==> src/rtl/option_encoder.sv <==
// Option encoder: packs a valid/data pair into a tagged value (tag 0 = Some, 1 = None)
// with a registered side-channel giving a delayed copy, the last Some payload and a Some count.
module option_encoder #(
  parameter int unsigned W  = 16,
  parameter int unsigned CW = 16
) (
  input  logic          _i_clk,
  input  logic          _i_rst,
  input  logic [W-1:0]  _i_x,
  input  logic          _i_valid,
  output logic [W:0]    __output,
  output logic [W:0]    _o_reg,
  output logic [W-1:0]  _o_last_some,
  output logic          _o_has_last,
  output logic [CW-1:0] _o_some_count
);

  localparam logic [CW-1:0] CNT_MAX = '1;
  localparam logic [W:0]    NONE    = {1'b1, {W{1'b0}}};

  // Zero-latency encode; None carries an all-zero payload so it is never X.
  always_comb begin
    __output = NONE;
    if (_i_valid) begin
      __output = {1'b0, _i_x};
    end
  end

  // Registered views of the stream; reset takes priority over a valid sample.
  always_ff @(posedge _i_clk) begin
    if (_i_rst) begin
      _o_reg        <= NONE;
      _o_last_some  <= '0;
      _o_has_last   <= 1'b0;
      _o_some_count <= '0;
    end else begin
      _o_reg <= __output;
      if (_i_valid) begin
        _o_last_some <= _i_x;
        _o_has_last  <= 1'b1;
        if (_o_some_count != CNT_MAX) begin
          _o_some_count <= _o_some_count + CW'(1);
        end
      end
    end
  end

endmodule

==> config.mk <==
export PLATFORM = ihp-sg13g2
export DESIGN_NAME = option_encoder
export DESIGN_NICKNAME = d
export VERILOG_FILES = /design/src/rtl/option_encoder.sv
export SDC_FILE = /design/constraint.sdc
export NUM_CORES = 1
export LEC_CHECK = 0
export BUFFER_PORTS_ARGS = -buffer_cell sg13g2_buf_2
export CORE_MARGIN = 25
export CORE_UTILIZATION = 53
export DETAILED_ROUTE_END_ITERATION = 8
export GPL_ROUTABILITY_DRIVEN = 0
export HOLD_SLACK_MARGIN = 0.08
export PLACE_DENSITY = 0.86
export SLEW_MARGIN = 20
export SYNTH_ARGS = -nofsm -noshare
export SYNTH_HDL_FRONTEND = slang
export SYNTH_SLANG_ARGS = --single-unit
==> constraint.sdc <==
create_clock -name _i_clk -period 1.9 [get_ports _i_clk]
set_input_delay 0.095 -clock _i_clk [delete_from_list [all_inputs] [get_ports _i_clk]]
set_output_delay 0.095 -clock _i_clk [all_outputs]
set_load 0.005 [all_outputs]
==> flow_summary_export.csv <==
group,metric,value,unit
layout,antenna_cells,0,
layout,drive_gt1_share,25.5,%
clock_network,insertion_delay,0.23,ns
synthesis,yosysSeqAreaShare,63.7,%
worst_setup_path,worstSetupPathType,"input pin to output pin",
sta,tns,0,ns
power,leakage,0.140,uW
synthesis,synth_area_leaders,"dfrbpq_1 64%, a21oi_1 7.1%, nand2_1 6.4%, nor2_1 4.2%, inv_1 3.1%",
worst_setup_path,endpoint_kind,"output pin",
synthesis,synth-seq-cells,50,
sta,hold_viol_final,0,
layout,largest_reg_flops,17,
grt,grt_pass1_vias,1933,
sta,fmax,706,MHz
floorplanning,die_h,135,um
floorplanning,dieWidth,135,um
detailed_routing,vias_per_cell,5.11,
synthesis,postSynthCellCount,213,
synthesis,avgSynthCellArea,18.0,um^2
clock_network,htree_levels,3,
detailed_routing,drt-wirelength-per-cell,25.4,um
synthesis,synth.top_cell.area_share,63.7,%
power,power_density,375,nW/um^2
power,irDropWorstVdd,4.78,mV
worst_setup_path,start_kind,"input pin",
clock_network,cts_buffers,9,
synthesis,ys_warn_count,1,
grt,grt_max_degree,9,
placed_design,port_buffers,85,
detailed_routing,drc,0,
detailed_routing,drt_wl_total,9.67,mm
grt,grt_usage,7.23,%
sta,finClkSkew,0.00390,ns
floorplanning,io_pins,86,
detailed_routing,first_iter_violations,120,
sta,period_share,74.6,%
sta,period_minus_slack,1.42,ns
sta,rsz0062_at_grt,"no",
layout,layout.nets,396,
detailed_routing,vias,1946,
worst_setup_path,crit_fanout,8,
placed_design,dp_hpwl,6.74,mm
floorplanning,core_area,7030,um^2
clock_network,tritoncts,"done",
clock_network,cts.sinks,50,
power,finalPower,2030,uW
worst_setup_path,required,1.80,ns
synthesis,synthDistinctLibCells,20,
synthesis,netlist_area,3840,um^2
sta,setup_viol,0,
grt,grt_pass1_wl,14.0,mm
detailed_routing,postRouteAntennaNets,0,
synthesis,synth_top_area_cell,"dfrbpq_1",
grt,grt_overflow_total,0,
layout,synthToLayoutAreaGrowth,41.0,%
worst_setup_path,arrival,1.32,ns
layout,fillers,280,
floorplanning,rows,22,
worst_hold_path,hold_path.class,"flop to flop",
clock_network,clk_path_buf_depth,2,
layout,final_cells,381,
grt,antenna_found_initial,0,
status,status,"complete, no violations",
sta,drv_fanout,0,
synthesis,yosys-top-cells-count,"50 x dfrbpq_1, 34 x nand2_1, 30 x a21oi_1, 22 x inv_1, 22 x nor2_1",
synthesis,synthFlopType,"dfrbpq_1",
placed_design,dp_cells,348,
clock_network,cts-root-buf,"buf_4",
floorplanning,initial_utilization,54.7,%
clock_network,cts-resized-gates,0,
floorplanning,nWellTaps,0,
flow_run,drv_cap,0,
synthesis,yosysMostFrequentCell,"dfrbpq_1",
floorplanning,dieArea,18300,um^2
sta,slew_headroom,91.1,%
sta,drv_slew,0,
sta,worst_pin_slew,0.222,ns
detailed_routing,drt-pass1-iter-count,4,
clock_network,path_clk_slew,0.05,ns
-- layout by cell type (no fill, tap or decap) --
master | Yosys | final
nand4_1 | 4 | 4
nor2_1 | 22 | 22
and4_1 | 4 | 4
dlygate4sd3_1 | 0 | 18
dfrbpq_1 | 50 | 50
nor2b_1 | 5 | 5
and3_1 | 5 | 5
nand2_1 | 34 | 34
buf_1 | 9 | 10
o21ai_1 | 6 | 6
inv_1 | 22 | 28
a21oi_1 | 30 | 30
tiehi | 1 | 50
nor3_2 | 2 | 2
mux2_1 | 4 | 4
or2_1 | 2 | 2
nand3_1 | 4 | 4
buf_4 | 0 | 9
and2_1 | 2 | 2
nor3_1 | 5 | 5
nor4_1 | 1 | 1
buf_2 | 0 | 86
-- worst paths after layout --
kind / slack (ns) / end / cells past startpoint / startpoint
max: 0.48 / __output[4] / 7 / _i_valid
min: 0.30 / _o_has_last / 2 / _o_has_last
max reg2reg: 0.72 / _o_some_count[12] / 4 / _o_some_count[0]
min reg2reg: 0.30 / _o_has_last / 2 / _o_has_last
-- worst max-delay path, cell delays in order --
cell and delay, ns:
dlygate4sd3_1 0.36, buf_2 0.11, buf_1 0.22, buf_1 0.19, nand2_1 0.17, inv_1 0.07, buf_2 0.10
-- cell families (layout without fill, tap and decap cells) --
logic type             Yosys count  count (layout)  synth area share (%)
buffers and inverters           32             151                  5.43
and+or+nand+nor                 90              90                  20.3
AOI/OAI and AO/OA               36              36                  8.50
other                            1              50                 0.189
DFF                             50              50                  63.7
muxes                            4               4                  1.89
-- final cells by class --
| class | instances | area [um^2] | share of cell area [%] |
|---|---|---|---|
| timing repair buffer | 114 | 1150 | 21.2 |
| tie | 50 | 363 | 6.70 |
| clock inverter | 6 | 32.7 | 0.603 |
| multi-input combinational | 130 | 1180 | 21.7 |
| sequential | 50 | 2450 | 45.2 |
| inverter | 22 | 120 | 2.21 |
| clock buffer | 9 | 131 | 2.41 |
-- stage by stage --
stage / utilization [%] / area, um^2 / hold slack, ns / worst slack, ns
final: 77.1 / 5420 / 0.303 / 0.483
after global routing: 77.1 / 5420 / 0.327 / 0.423
after CTS: 77.1 / 5420 / 0.305 / 0.562
after detailed placement: 70.6 / 4960 / 0.279 / 0.743
after global placement: 70.6 / 4960 / 0.274 / 0.748
after floorplan: - / 4200 / 0.205 / 0.839
-- metal layers --
layer	part of all wire (%)	vias to the layer above	wire length (um)	global-route usage [%]
Metal5	0.52	-	50	0
Metal4	3.5	4	339	0
Metal3	42	56	4050	10.9
Metal2	54	873	5230	18.9
Metal1	-	1013	-	-
-- power by group --
part | internal (uW) | switching [uW] | total (uW)
Clock | 184 | 231 | 415
Sequential | 1460 | 12.0 | 1470
Combinational | 70.0 | 80.1 | 150
Total | 1710 | 323 | 2030
-- repair_timing --
item | CTS | global route
hold buffers | 18 | 0
hold endpoints to repair | 35 | 0
setup buffers | 0 | 0
Note: power is estimated with default switching activity, not from simulation.
